--- src/rtl/regfile_dump_ctrl.sv ---
// Walks the processor debug read port (inr -> out_value) once HALT is seen and streams
// (addr, data) beats over valid/ready.
//   state     | meaning
//   IDLE      | waiting for start
//   WAIT_HALT | waiting for halted, bounded by HaltTimeout cycles
//   SETTLE    | inr applied, waiting ReadLatency cycles for out_value
//   PRESENT   | beat held on dump_* until accepted
//   DONE      | one-cycle done pulse
module regfile_dump_ctrl #(
  parameter int RegAddrBits = 3,
  parameter int DataWidth   = 16,
  parameter int TotalReg    = 8,
  parameter int ReadLatency = 1,
  parameter int HaltTimeout = 255,
  parameter int TimeoutBits = 8
) (
  input  logic                   CLK,
  input  logic                   RST,
  input  logic                   start,
  input  logic                   halted,
  output logic [RegAddrBits-1:0] inr,
  input  logic [DataWidth-1:0]   out_value,
  output logic                   dump_valid,
  input  logic                   dump_ready,
  output logic [RegAddrBits-1:0] dump_addr,
  output logic [DataWidth-1:0]   dump_data,
  output logic                   dump_last,
  output logic                   busy,
  output logic                   done,
  output logic                   timeout
);

  localparam int SettleBits = $clog2(ReadLatency + 1);

  typedef enum logic [2:0] {IDLE, WAIT_HALT, SETTLE, PRESENT, DONE} state_t;

  state_t                 state, state_nx;
  logic [TimeoutBits-1:0] timer, timer_nx;
  logic [SettleBits-1:0]  settle, settle_nx;
  logic [RegAddrBits-1:0] inr_nx, addr_nx;
  logic [DataWidth-1:0]   data_nx;
  logic                   valid_nx, last_nx, timeout_nx, busy_nx, done_nx;

  always_comb begin
    state_nx   = state;
    timer_nx   = timer;
    settle_nx  = settle;
    inr_nx     = inr;
    addr_nx    = dump_addr;
    data_nx    = dump_data;
    valid_nx   = dump_valid;
    last_nx    = dump_last;
    timeout_nx = timeout;
    case (state)
      IDLE: begin
        if (start) begin
          state_nx   = WAIT_HALT;
          timeout_nx = 1'b0;
          timer_nx   = '0;
          inr_nx     = '0;
        end
      end
      WAIT_HALT: begin
        if (halted) begin
          state_nx  = SETTLE;
          settle_nx = SettleBits'(ReadLatency);
        end else if (timer == TimeoutBits'(HaltTimeout - 1)) begin
          state_nx   = IDLE;
          timeout_nx = 1'b1;
        end else begin
          timer_nx = timer + TimeoutBits'(1);
        end
      end
      SETTLE: begin
        settle_nx = settle - SettleBits'(1);
        // count==1 marks the last settle cycle, so out_value is valid at this edge
        if (settle == SettleBits'(1)) begin
          state_nx = PRESENT;
          data_nx  = out_value;
          addr_nx  = inr;
          last_nx  = (inr == RegAddrBits'(TotalReg - 1));
          valid_nx = 1'b1;
        end
      end
      PRESENT: begin
        if (dump_ready) begin
          valid_nx = 1'b0;
          if (dump_last) begin
            state_nx = DONE;
          end else begin
            state_nx  = SETTLE;
            inr_nx    = inr + RegAddrBits'(1);
            settle_nx = SettleBits'(ReadLatency);
          end
        end
      end
      DONE: begin
        state_nx = IDLE;
        inr_nx   = '0;
      end
      default: state_nx = IDLE;
    endcase
    busy_nx = (state_nx != IDLE);
    done_nx = (state_nx == DONE);
  end

  always_ff @(posedge CLK) begin
    if (!RST) begin
      state      <= IDLE;
      timer      <= '0;
      settle     <= '0;
      inr        <= '0;
      dump_addr  <= '0;
      dump_data  <= '0;
      dump_valid <= 1'b0;
      dump_last  <= 1'b0;
      busy       <= 1'b0;
      done       <= 1'b0;
      timeout    <= 1'b0;
    end else begin
      state      <= state_nx;
      timer      <= timer_nx;
      settle     <= settle_nx;
      inr        <= inr_nx;
      dump_addr  <= addr_nx;
      dump_data  <= data_nx;
      dump_valid <= valid_nx;
      dump_last  <= last_nx;
      busy       <= busy_nx;
      done       <= done_nx;
      timeout    <= timeout_nx;
    end
  end

endmodule

--- config.mk ---
export PLATFORM = ihp-sg13g2
export DESIGN_NAME = regfile_dump_ctrl
export DESIGN_NICKNAME = d
export VERILOG_FILES = /design/src/rtl/regfile_dump_ctrl.sv
export SDC_FILE = /design/constraint.sdc
export NUM_CORES = 1
export LEC_CHECK = 0
export BUFFER_PORTS_ARGS = -buffer_cell sg13g2_buf_2
export CAP_MARGIN = 30
export CELL_PAD_IN_SITES_DETAIL_PLACEMENT = 1
export CELL_PAD_IN_SITES_GLOBAL_PLACEMENT = 1
export CORE_UTILIZATION = 43
export DETAILED_ROUTE_END_ITERATION = 6
export GPL_TIMING_DRIVEN = 0
export PLACE_DENSITY_LB_ADDON = 0.25
export SLEW_MARGIN = 20
export SYNTH_ARGS = -nofsm -noshare
export SYNTH_HDL_FRONTEND = slang
export SYNTH_SLANG_ARGS = --single-unit
export TNS_END_PERCENT = 30
--- constraint.sdc ---
create_clock -name CLK -period 1.4 [get_ports CLK]
set_clock_uncertainty 0.2 [all_clocks]
set_input_delay 0.14 -clock CLK [delete_from_list [all_inputs] [get_ports CLK]]
set_output_delay 0.14 -clock CLK [all_outputs]
set_load 0.01 [all_outputs]
* Word level (Yosys, flattened, before mapping)
Index checks and enable logic that the tools add are counted.
** Storage, ports and cells
- Register bits after elaboration :: 39
- Input bits :: 21
- Output and inout bits :: 27
- Logic and storage cells :: 67
** Operators by class
- Add/sub/neg operators :: 3
- Equality and inequality tests :: 15
- Mux-type cells :: 26
- Reduce and logical (&&, ||, !) cells :: 12
** Operators by type and width (count)
- $mux W3 :: 9
- $mux W8 :: 3
- $ne A2 B2 Y1 const B :: 8
- $pmux W8 S2 :: 1
- $reduce_and A4 Y1 :: 4
- $pmux W3 S4 :: 1
- $eq A3 B3 Y1 const B :: 3
- $pmux W3 S3 :: 1
- $reduce_bool A3 Y1 :: 3
- $add A8 B1 Y8 const B :: 1
- $eq A8 B8 Y1 const B :: 1
- $mux W1 :: 8
- $eq A3 B2 Y1 const B :: 2
- $pmux W1 S2 :: 2
- $reduce_bool A2 Y1 :: 2
- $add A3 B1 Y3 const B :: 1
- $eq A3 B1 Y1 const B :: 1
- $logic_not A3 Y1 :: 1
- $pmux W1 S3 :: 1
- $reduce_and A3 Y1 :: 1
- $reduce_and A2 Y1 :: 1
- $sub A1 B1 Y1 const B :: 1

* Depth between registers and ports, before layout
Gate-level depths: netlist of the first run.
- Depth after elaboration :: 5
- Depth in mapped cells :: 7
- Gate-level depth less buffers :: 5

* Worst setup path before layout of the first run
Ideal clock, no wire load.
- Path kind :: register -> register
- Start :: register state[2]
- End :: register timer[4]
- Library setup time :: 0.118 ns
- Arrival :: 0.924 ns
- Data required time :: 1.082 ns
- Path slack :: 0.158 ns
- Cell stages (with the launch flop) :: 6
- Path buffers :: 0
- Period minus slack after synthesis :: 1.242 ns
- Cell sequence :: dfrbpq_1 > nor2_2 > nand3_1 > o21ai_1 > nand4_1 > nor2b_1
** Between the ends
- Longest elaborated chain between the ends :: 3
- Elaborated cells on any way between the ends :: 8
- Classes of those cells :: eq/ne: 4; mux: 1; reduce/logical: 3
** RTL lines
- start: declaration :: RTL line 37 : state_t state, state_nx;
- start signal: assignment :: RTL line 121 : state <= state_nx;
- $eq A3 B1 Y1 or $logic_not A3 Y1 (tied branches) :: RTL line 54 : case (state)
- $ne A2 B2 Y1 (no source line) or $reduce_bool A2 Y1 (tied branches)
- $reduce_and A4 Y1 (no source line)
- end signal: assignment :: RTL line 122 : timer <= timer_nx;
- end: declaration :: RTL line 38 : logic [TimeoutBits-1:0] timer, timer_nx;
Several ways; a longest one is shown, not always the timed one.
A chain may end at the register's enable or synchronous reset.

* Final worst setup path of the first run
- Start :: register timer[3]
- End :: register timer[7]
** Between the ends
- Longest elaborated chain between the ends :: 4
- Elaborated cells on any way between the ends :: 7
- Classes of those cells :: add/sub: 1; eq/ne: 2; mux: 3; reduce/logical: 1
** RTL lines
- $add A8 B1 Y8 :: RTL line 71 : timer_nx = timer + TimeoutBits'(1);
- $mux W8 :: RTL line 67 : end else if (timer == TimeoutBits'(HaltTimeout - 1)) begin
- $mux W8 :: RTL line 64 : if (halted) begin
- $pmux W8 S2 :: RTL line 54
Several ways; a longest one is shown, not always the timed one. The select of a mux whose other input is x is not followed.

==> impl_results.rst, run 1 <==
.. list-table::
   :header-rows: 1

   * - Metric
     - Value
   * - Routed wire length
     - ~8000 um
   * - Placed inst area
     - ~4200 um2
   * - Initial antenna violation count
     - 0
   * - Metal3 layer wire length in the routed design
     - 3181 um
   * - Antenna diode count
     - 0
   * - Max Root-Sink Buffers
     - 2
   * - Max-cap violation count
     - 0
   * - Global-route wire length before repair
     - approximately 12,000 um
   * - Via count of the first global-routing pass
     - 1,850
   * - Startpoint of the lowest-slack hold path
     - RST
   * - Detailed-routed wire length on Metal4
     - 70 um
   * - Power density relative to cell area
     - 454.4 nW/um2
   * - Peak VDD IR
     - 4.848 mV
   * - Std-Cell Core Area
     - 7762 um2
   * - Delay of the slowest cell on the worst path
     - 0.19 ns
   * - Final weighted congestion of routability-driven global placement
     - 0.4657
   * - Number of ports placed on the die boundary
     - 48
   * - Residual DRC count
     - 0
   * - Leakage power
     - 179.7 nW
   * - Actual transition at the worst max-transition pin
     - 0.2252 ns
   * - Final cell utilization of the core
     - 0.6192
   * - Clock Sinks
     - 38
   * - Portion of the clock cycle consumed by the worst path in the final layout
     - 0.9505
   * - Highest net fanout along the worst path
     - 3
   * - Via/cell ratio
     - approximately 5.4
   * - Syn-to-layout area delta
     - 39.20%
   * - Crit path required time
     - about 1.3 ns
   * - Most common cell after layout, fill and taps aside
     - buf_2
   * - Count of routing violations after the opening detailed-route iteration
     - 54
   * - Final design area excluding fillers
     - 4806 um2
   * - Proportion of layout cells with a drive suffix above 1
     - 0.2446
   * - Clock-pin slew of the registers on the worst-case setup and hold paths
     - 0.04 ns
   * - YS warnings
     - 1
   * - Starting density of the core
     - 0.4448
   * - Placed cells
     - 283
   * - Placed wire-length estimate
     - ~5600 um
   * - Hold Worst Slack
     - 0.04742 ns
   * - Total die area
     - 15,530 um2
   * - Worst Hold Class
     - in2reg
   * - Die Y
     - roughly 120 um
   * - Number of cells on the worst hold path
     - 4
   * - Chain of cells forming the critical path
     - nand4_1 -> buf_1 -> buf_1 -> buf_1 -> buf_1 -> buf_1 -> nor2b_1 -> nor2_1 -> o21ai_1 -> o21ai_1
   * - Clock tree from TritonCTS
     - built
   * - Post-synthesis instance total
     - 192
   * - DRT antenna net count
     - 0
   * - Final Net Count
     - about 350
   * - Most Used Layer, Global Route
     - Metal2
   * - Pins over their fanout limit
     - 0
   * - Metal2 usage
     - 0.1951
   * - Rows
     - 23
   * - Aggregate global-route resource usage
     - 0.06923
   * - CP Class
     - reg2reg
   * - GR Layer Usage Metal4
     - 0
   * - DR vias
     - 1,755
   * - Critical Path Sink Type
     - register
   * - Final Non-Filler Cells
     - ~330
   * - IO Port Bufs
     - 46
   * - Capture instance of the worst register-to-register path
     - timer[7]
   * - Status
     - finished clean
   * - Netlist area before placement
     - 3453 um2
   * - Highest-count cells in the layout ignoring fill and taps
     - 49 x buf_2, 38 x tiehi, 32 x dfrbpq_1
   * - RSZ-0062 raised after global routing
     - yes
   * - Congestion Overflow GR
     - 0
   * - Routed wirelength normalized by instance count
     - 24.02 um
   * - Worst relative slew slack
     - 0.9102
   * - Count of cell types in the netlist
     - 30
   * - Min Clock Period, post-route
     - approximately 1.3 ns
   * - H-Tree Level Count
     - 3
   * - R2r worst-path depth
     - 10
   * - Clock latency of the later-clocked register in the worst-skew pair
     - 0.22 ns
   * - Part of the Yosys area used for sequential elements
     - 0.5392
   * - GRT Metal3 Usage
     - 0.09506
   * - Metal2 Routed Length
     - 4604 um
   * - CP max-delay cell
     - dfrbpq_2
   * - Startpoint of the most critical setup path
     - timer[3]
   * - Most used cell, CP
     - buf_1
   * - Hold worst-path end
     - state[0]
   * - Arrival time of the worst setup path
     - 1.23 ns
   * - Flop and latch count out of synthesis
     - 38
   * - Setup violators final
     - 0
   * - Worst reg2reg path startpoint
     - timer[3]
   * - Avg Synthesized Cell Area
     - approximately 18 um2
   * - Maximum number of pins on one net before global-route repair
     - 9
   * - Critical Path Source Type
     - register
   * - Pins Over Slew Limit
     - 0
   * - Final Hold Violating Endpoints
     - 0
   * - Number of tap cells added at floorplan
     - 0
   * - Achievable frequency
     - 751.5 MHz
   * - Final sum of negative setup slack
     - 0 ns
   * - Clock buffers created by TritonCTS
     - 9
   * - Die span in x
     - around 120 um
   * - Setup slack of the worst register-to-register path
     - just under 0.07 ns
   * - Drt first pass iters
     - 4
   * - Buffer cell driving the clock tree root
     - buf_4
-- registers in the layout, summed over array words and instances (netlist names) --
name        flops
busy            1
dump_addr       3
dump_data      16
dump_last       1
dump_valid      1
inr             3
settle          1
state           3
timeout         1
timer           8
-- per-stage QoR --
| stage | setup slack (ns) | power (mW) |
|---|---|---|
| finish | 0.06930 | 2.184 |
| global route | -0.02839 | 2.263 |
| CTS | 0.003769 | 2.191 |
| detailed placement | -0.1774 | 1.668 |
| global placement | -0.02525 | 1.658 |
| floorplan | 0.1577 | 1.611 |
-- critical path, delay by kind of cell, from the launching register on --
family | cells | cell delay, ns
buffers and inverters | 5 | 0.38
AND/OR/NAND/NOR | 3 | 0.28
flip-flops | 1 | 0.19
AO/OA/AOI/OAI | 2 | 0.13
-- layer usage --
layer   vias to the layer above  share of wire
Metal1                      922              -
Metal2                      818           0.59
Metal3                       15           0.40
Metal4                        0         0.0089
Metal5                        -              0
-- cell usage after synthesis --
library cell | n | area share
a221oi_1 | 1 | 0.0042
nor2_1 | 19 | 0.040
nor2_2 | 1 | 0.0032
and3_1 | 1 | 0.0037
nor2b_1 | 6 | 0.016
a22oi_1 | 2 | 0.0063
tiehi | 1 | 0.0021
or2_1 | 2 | 0.0053
buf_4 | 2 | 0.0084
nor3_1 | 3 | 0.0079
and3_2 | 3 | 0.011
buf_2 | 3 | 0.0079
nor2b_2 | 1 | 0.0037
nand2_1 | 7 | 0.015
o21ai_1 | 10 | 0.026
mux2_1 | 19 | 0.10
nand4_1 | 7 | 0.022
inv_1 | 10 | 0.016
a21oi_1 | 13 | 0.034
nor4_2 | 2 | 0.013
buf_8 | 1 | 0.0068
nand2b_1 | 2 | 0.0053
dfrbpq_1 | 38 | 0.54
nor4_1 | 1 | 0.0032
nand3_1 | 10 | 0.026
nand2b_2 | 1 | 0.0042
buf_1 | 2 | 0.0042
a21o_1 | 2 | 0.0074
nand3b_1 | 1 | 0.0037
and2_1 | 21 | 0.055
-- report_power, final --
group | internal (mW) | switching, mW
Combinational | 0.0976 | 0.0904
Clock | 0.240 | 0.245
Sequential | 1.50 | 0.0116
Total | 1.84 | 0.347
-- what timing repair did --
action	CTS	global route
pin swaps	2	6
hold endpoints to repair	20	0
setup buffers	2	12
hold buffers	19	0
endpoints found under the setup margin	22	22
resized for setup	4	10
-- final cells by class --
type	count	area (um2)
fill	525	2956
sequential	38	1872
multi-input combinational	135	1435
timing repair buffer	87	927.2
tie	38	275.8
clock buffer	9	130.6
buffer	8	99.79
inverter	10	54.43
clock inverter	2	10.89
-- worst max path at each step --
stage | endpoint | slack, ns | cells after the start
after floorplan | timer[4] | 0.16 | 5
after global placement | timer[1] | -0.03 | 5
after detailed placement | dump_data[11] | -0.18 | 7
after CTS | timer[1] | 0.004 | 6
after global routing | timer[7] | -0.03 | 10
final | timer[7] | 0.07 | 10
-- cell families after synthesis --
| logic type | synth area share |
|---|---|
| muxes | 0.09984 |
| and+or+nand+nor | 0.2375 |
| DFF | 0.5392 |
| buffers and inverters | 0.04309 |
| other | 0.002102 |
| AOI/OAI and AO/OA | 0.07828 |
Power figures use the tool's default switching activity.
==> inputs of run 2 (changes only) <==
PLACE_DENSITY = 0.9   (was default)
PLACE_DENSITY_LB_ADDON = default   (was 0.25)
SKIP_CTS_REPAIR_TIMING = 1   (was default)
==> impl_results.rst, run 2 (same netlist as run 1, synthesis figures left out) <==
.. list-table::
   :header-rows: 1

   * - Metric
     - Value
   * - Final Non-Filler Cells
     - 317
   * - Clock buffers created by TritonCTS
     - 9
   * - CP Class
     - reg2reg
   * - Tot Pwr
     - 2.194 mW
   * - Setup violators final
     - 0
   * - Portion of the clock cycle consumed by the worst path in the final layout
     - 0.9655
   * - Crit path required time
     - 1.31 ns
   * - Status
     - finished clean
   * - Critical Path Sink Type
     - register
   * - Worst Hold Class
     - in2reg
   * - Clock tree from TritonCTS
     - built
   * - Placed wire-length estimate
     - between 5000 and 6000 um
   * - Peak VDD IR
     - 4.076 mV
   * - Aggregate global-route resource usage
     - 0.06502
   * - Largest registers ranked by flip-flop count
     - dump_data: 16 flops, timer: 8 flops
   * - Starting density of the core
     - 0.4448
   * - Placed cells
     - 283
   * - Maximum number of pins on one net before global-route repair
     - 9
   * - Buffer cell driving the clock tree root
     - buf_4
   * - Die span in x
     - 124.6 um
   * - H-Tree Level Count
     - 3
   * - Number of tap cells added at floorplan
     - 0
   * - Routed wirelength normalized by instance count
     - 24.38 um
   * - Via count of the first global-routing pass
     - 1,684
   * - Worst relative slew slack
     - 0.9198
   * - Worst setup slack before clock tree synthesis
     - -0.1741 ns
   * - Clock Sinks
     - 38
   * - Antenna diode count
     - 0
   * - Die Y
     - 124.6 um
   * - Proportion of layout cells with a drive suffix above 1
     - 0.2366
   * - Power density relative to cell area
     - approximately 460 nW/um2
   * - Pins Over Slew Limit
     - 0
   * - Via/cell ratio
     - 5.338
   * - Number of fillers in the final layout
     - approximately 520
   * - Congestion Overflow GR
     - 0
   * - Most common cell after layout, fill and taps aside
     - buf_2
   * - DR vias
     - 1,692
   * - Highest-count cells in the layout ignoring fill and taps
     - 49 x buf_2, 38 x tiehi, 36 x dfrbpq_1
   * - Highest net fanout along the worst path
     - 8
   * - Final weighted congestion of routability-driven global placement
     - 0.4697
   * - Rows
     - 23
   * - Flip-flop count of the largest register after layout
     - 16
   * - Routed wire length
     - between 7000 and 8000 um
   * - Final sum of negative setup slack
     - 0 ns
   * - Residual DRC count
     - 0
   * - Critical Path Source Type
     - register
   * - Drt first pass iters
     - 4
   * - Total die area
     - between 15,000 and 20,000 um2
   * - Max-cap violation count
     - 0
   * - Count of routing violations after the opening detailed-route iteration
     - 106
   * - Final Net Count
     - 338
   * - IO Port Bufs
     - between 40 and 50
   * - Post-route setup slack
     - 0.04825 ns
   * - DRT antenna net count
     - 0
   * - Area occupied by registers
     - 1865 um2
   * - Arrival time of the worst setup path
     - 1.27 ns
   * - Actual transition at the worst max-transition pin
     - roughly 0.20 ns
   * - Number of ports placed on the die boundary
     - 48
   * - Largest register by flop count
     - dump_data
   * - Achievable frequency
     - 739.8 MHz
   * - Final Hold Violating Endpoints
     - 0
   * - Initial antenna violation count
     - 0
   * - Global-route wire length before repair
     - 10,940 um
   * - Std-Cell Core Area
     - 7762 um2
   * - Syn-to-layout area delta
     - 36.68%
   * - Max Root-Sink Buffers
     - 2
   * - Min Clock Period, post-route
     - 1.352 ns
   * - Multi-input gate area in the final layout
     - 1435 um2
   * - Leakage power
     - 184.0 nW
   * - Clock latency of the later-clocked register in the worst-skew pair
     - 0.22 ns
   * - Pins over their fanout limit
     - 0
   * - Clock-pin slew of the registers on the worst-case setup and hold paths
     - 0.04 ns
-- run 2: cell count changes in the layout (fill, tap and decap cells not counted) --
cell / delta
buf_1: -9
dfrbpq_2: -4
buf_4: -1
dfrbpq_1: +4
-- run 2: area by class of cell --
type                    instances  area share
tie cells                      38     0.05844
clock buffers                   9     0.02768
flip-flops and latches         38      0.3952
inverters                      10     0.01153
multi-input cells             135      0.3041
clock inverters                 2    0.002307
repair buffers                 77      0.1795
plain buffers                   8     0.02115
-- run 2: worst paths after layout --
path / from / to / slack [ns] / depth (start not counted)
hold / removal: RST / state[0] / 0.05 / 4
setup / recovery: state[0] / timer[4] / 0.05 / 7
setup reg to reg: state[0] / timer[4] / 0.05 / 7
hold reg to reg: dump_addr[2] / dump_addr[2] / 0.12 / 2
-- run 2: critical path, stage by stage (launching register included) --
cell	delay (ns)
dfrbpq_1	0.21
buf_2	0.10
buf_2	0.12
nand3_1	0.14
o21ai_1	0.16
buf_8	0.12
nand4_1	0.10
nor2b_1	0.09
-- run 2: through the flow --
stage | instance area (um2) | utilization | hold slack [ns]
after floorplan | 3721 | - | 0.02961
after global placement | 4139 | 0.5332 | 0.09637
after detailed placement | 4197 | 0.5407 | 0.09688
after CTS | 4338 | 0.5589 | -0.1451
after global routing | 4719 | 0.6080 | 0.04488
final | 4719 | 0.6080 | 0.05153
-- run 2: power by group --
part | switching (mW) | internal, mW
sequential | 0.0118 | 1.50
clock | 0.258 | 0.240
combinational | 0.0901 | 0.0956
total | 0.360 | 1.83
-- run 2: layer usage --
metal   vias to the layer above  global-route usage  wire (um)
Metal1                      898                   -          -
Metal2                      777              0.1776       4622
Metal3                       17             0.09346       3044
Metal4                        0                   0         61
Metal5                        -                   0          0
==> inputs of run 3 (changes only) <==
CORE_UTILIZATION = 39   (was 43)
PLACE_DENSITY = 0.86   (was 0.9)
clock period = 1.12 ns   (was 1.4 ns; I/O delays follow)
==> impl_results.rst, run 3 (same netlist as run 1, synthesis figures left out) <==
.. list-table::
   :header-rows: 1

   * - Metric
     - Value
   * - Tot Pwr
     - 2.832 mW
   * - Final Net Count
     - between 300 and 400
   * - Flip-flop count of the largest register after layout
     - 16
   * - Std-Cell Core Area
     - 8491 um2
   * - Number of fillers in the final layout
     - 552
   * - Seq pwr share
     - 0.667
   * - Aggregate global-route resource usage
     - 0.05950
   * - Starting density of the core
     - 0.4066
   * - Highest-count cells in the layout ignoring fill and taps
     - 53 x buf_2, 38 x tiehi, 32 x dfrbpq_1
   * - Max-cap violation count
     - 0
   * - Clock Sinks
     - 38
   * - Congestion Overflow GR
     - 0
   * - Number of tap cells added at floorplan
     - 0
   * - Peak VDD IR
     - about 4 mV
   * - Worst relative slew slack
     - 0.9072
   * - Routed wire length
     - 8500 um
   * - Achievable frequency
     - 754.5 MHz
   * - Startpoint of the most critical setup path
     - timer[3]
   * - Actual transition at the worst max-transition pin
     - 0.2327 ns
   * - Critical Path Source Type
     - register
   * - Via/cell ratio
     - 5.456
   * - Maximum number of pins on one net before global-route repair
     - 9
   * - Chain of cells forming the critical path
     - nand4_1 -> nor4_2 -> o21ai_1 -> buf_2 -> and2_1 -> o21ai_1
   * - CP max-delay cell
     - dfrbpq_2
   * - Min Clock Period, post-route
     - around 1.3 ns
   * - RSZ-0062 raised after global routing
     - yes
   * - Initial antenna violation count
     - 0
   * - Die span in x
     - 129.1 um
   * - Total die area
     - 16,660 um2
   * - Final Hold Violating Endpoints
     - 0
   * - Via count of the first global-routing pass
     - 1,661
   * - Max Root-Sink Buffers
     - 2
   * - Most common cell after layout, fill and taps aside
     - buf_2
   * - CP Class
     - reg2reg
   * - Worst Hold Class
     - in2reg
   * - CP Capture Point
     - timer[1]
   * - DRT antenna net count
     - 0
   * - R2r worst-path depth
     - 6
   * - Antenna diode count
     - 0
   * - DR vias
     - 1,817
   * - Residual DRC count
     - 0
   * - Highest net fanout along the worst path
     - 6
   * - Rows
     - 24
   * - Delay of the slowest cell on the worst path
     - 0.22 ns
   * - Syn-to-layout area delta
     - 43.51%
   * - Final weighted congestion of routability-driven global placement
     - 0.4668
   * - Power density relative to cell area
     - between 500 and 600 nW/um2
   * - Portion of total power attributed to combinational logic
     - 0.089
   * - IO Port Bufs
     - 46
   * - Die Y
     - 129.1 um
   * - Largest register by flop count
     - dump_data
   * - Clock buffers created by TritonCTS
     - 9
   * - H-Tree Level Count
     - 3
   * - Setup violators final
     - 35
   * - Buffer cell driving the clock tree root
     - buf_4
   * - Global-route wire length before repair
     - 10,660 um
   * - Startpoint of the lowest-slack hold path
     - RST
   * - Clock tree from TritonCTS
     - built
   * - Worst setup slack before clock tree synthesis
     - -0.3849 ns
   * - Worst reg2reg path startpoint
     - timer[3]
   * - Routed wirelength normalized by instance count
     - between 20 and 30 um
   * - Placed wire-length estimate
     - approximately 5500 um
   * - Final cell utilization of the core
     - 0.5835
   * - Largest registers ranked by flip-flop count
     - dump_data: 16 flops, timer: 8 flops
   * - Clock latency of the later-clocked register in the worst-skew pair
     - 0.23 ns
   * - Clock share of power
     - 0.243
   * - Status
     - finished, violations left
   * - Switching power
     - 0.4779 mW
   * - Critical Path Sink Type
     - register
   * - Capture instance of the worst register-to-register path
     - timer[1]
   * - Total internal power
     - 2.354 mW
   * - Number of ports placed on the die boundary
     - 48
   * - Post-route setup slack
     - -0.2053 ns
   * - Pins over their fanout limit
     - 0
   * - Drt first pass iters
     - 4
   * - Switching share of power
     - 0.1688
   * - Violated checks
     - negative setup slack
   * - Proportion of layout cells with a drive suffix above 1
     - 0.2673
   * - Pins Over Slew Limit
     - 0
   * - Arrival time of the worst setup path
     - around 1.2 ns
   * - Portion of the clock cycle consumed by the worst path in the final layout
     - 1.183
   * - Crit path required time
     - 1.02 ns
   * - Leakage power
     - roughly 220 nW
   * - Count of routing violations after the opening detailed-route iteration
     - 140
   * - Clock-pin slew of the registers on the worst-case setup and hold paths
     - about 0.04 ns
   * - Most used cell, CP
     - o21ai_1
   * - Setup slack of the worst register-to-register path
     - -0.21 ns
[run 3: worst min-delay path by stage]
stage               depth (start not counted)        to
global placement                            3    settle
CTS                                         3    settle
detailed placement                          3    settle
floorplan                                   2  state[2]
finish                                      4  state[0]
global route                                5    inr[1]
[run 3: routing by layer]
layer / wire length [um] / global-route usage / up-vias
Metal2: 4963 / 0.1566 / 842
Metal4: 204 / 0.001149 / 0
Metal5: 0 / 0 / -
Metal1: - / - / 934
Metal3: 3333 / 0.08858 / 41
[run 3: critical path, delay by kind of cell, from the launching register on]
kind	cells	cell delay, ns
AO/OA/AOI/OAI	2	0.20
buffers and inverters	1	0.11
flip-flops	1	0.22
AND/OR/NAND/NOR	3	0.47
[run 3: stage by stage]
step           TNS, ns  cells  cell area, um2  hold WS (ns)
2_1_floorplan   -1.080    229            3736      0.001602
3_3_place_gp    -4.662    275            4153       0.08124
3_5_place_dp    -8.915    283            4211       0.07685
4_1_cts         -9.280    299            4389       -0.1710
5_1_grt         -7.535    333            4955       0.02907
6_report        -4.621    333            4955       0.01464
[run 3: area by class of cell]
cell class | count | area, um2 | area share
multi-input combinational | 135 | 1453 | 0.2933
clock buffer | 14 | 166.9 | 0.03369
tie | 38 | 275.8 | 0.05566
buffer | 8 | 117.9 | 0.02380
sequential | 38 | 1872 | 0.3779
timing repair buffer | 88 | 1003 | 0.2025
clock inverter | 2 | 10.89 | 0.002197
inverter | 10 | 54.43 | 0.01098
[run 3: power by group through the flow]
stage	clock network, mW	registers (mW)	logic, mW
after floorplan	0	1.91	0.107
after global placement	0	1.91	0.163
after detailed placement	0	1.91	0.176
after CTS	0.702	1.89	0.177
after global routing	0.779	1.89	0.278
final	0.689	1.89	0.253
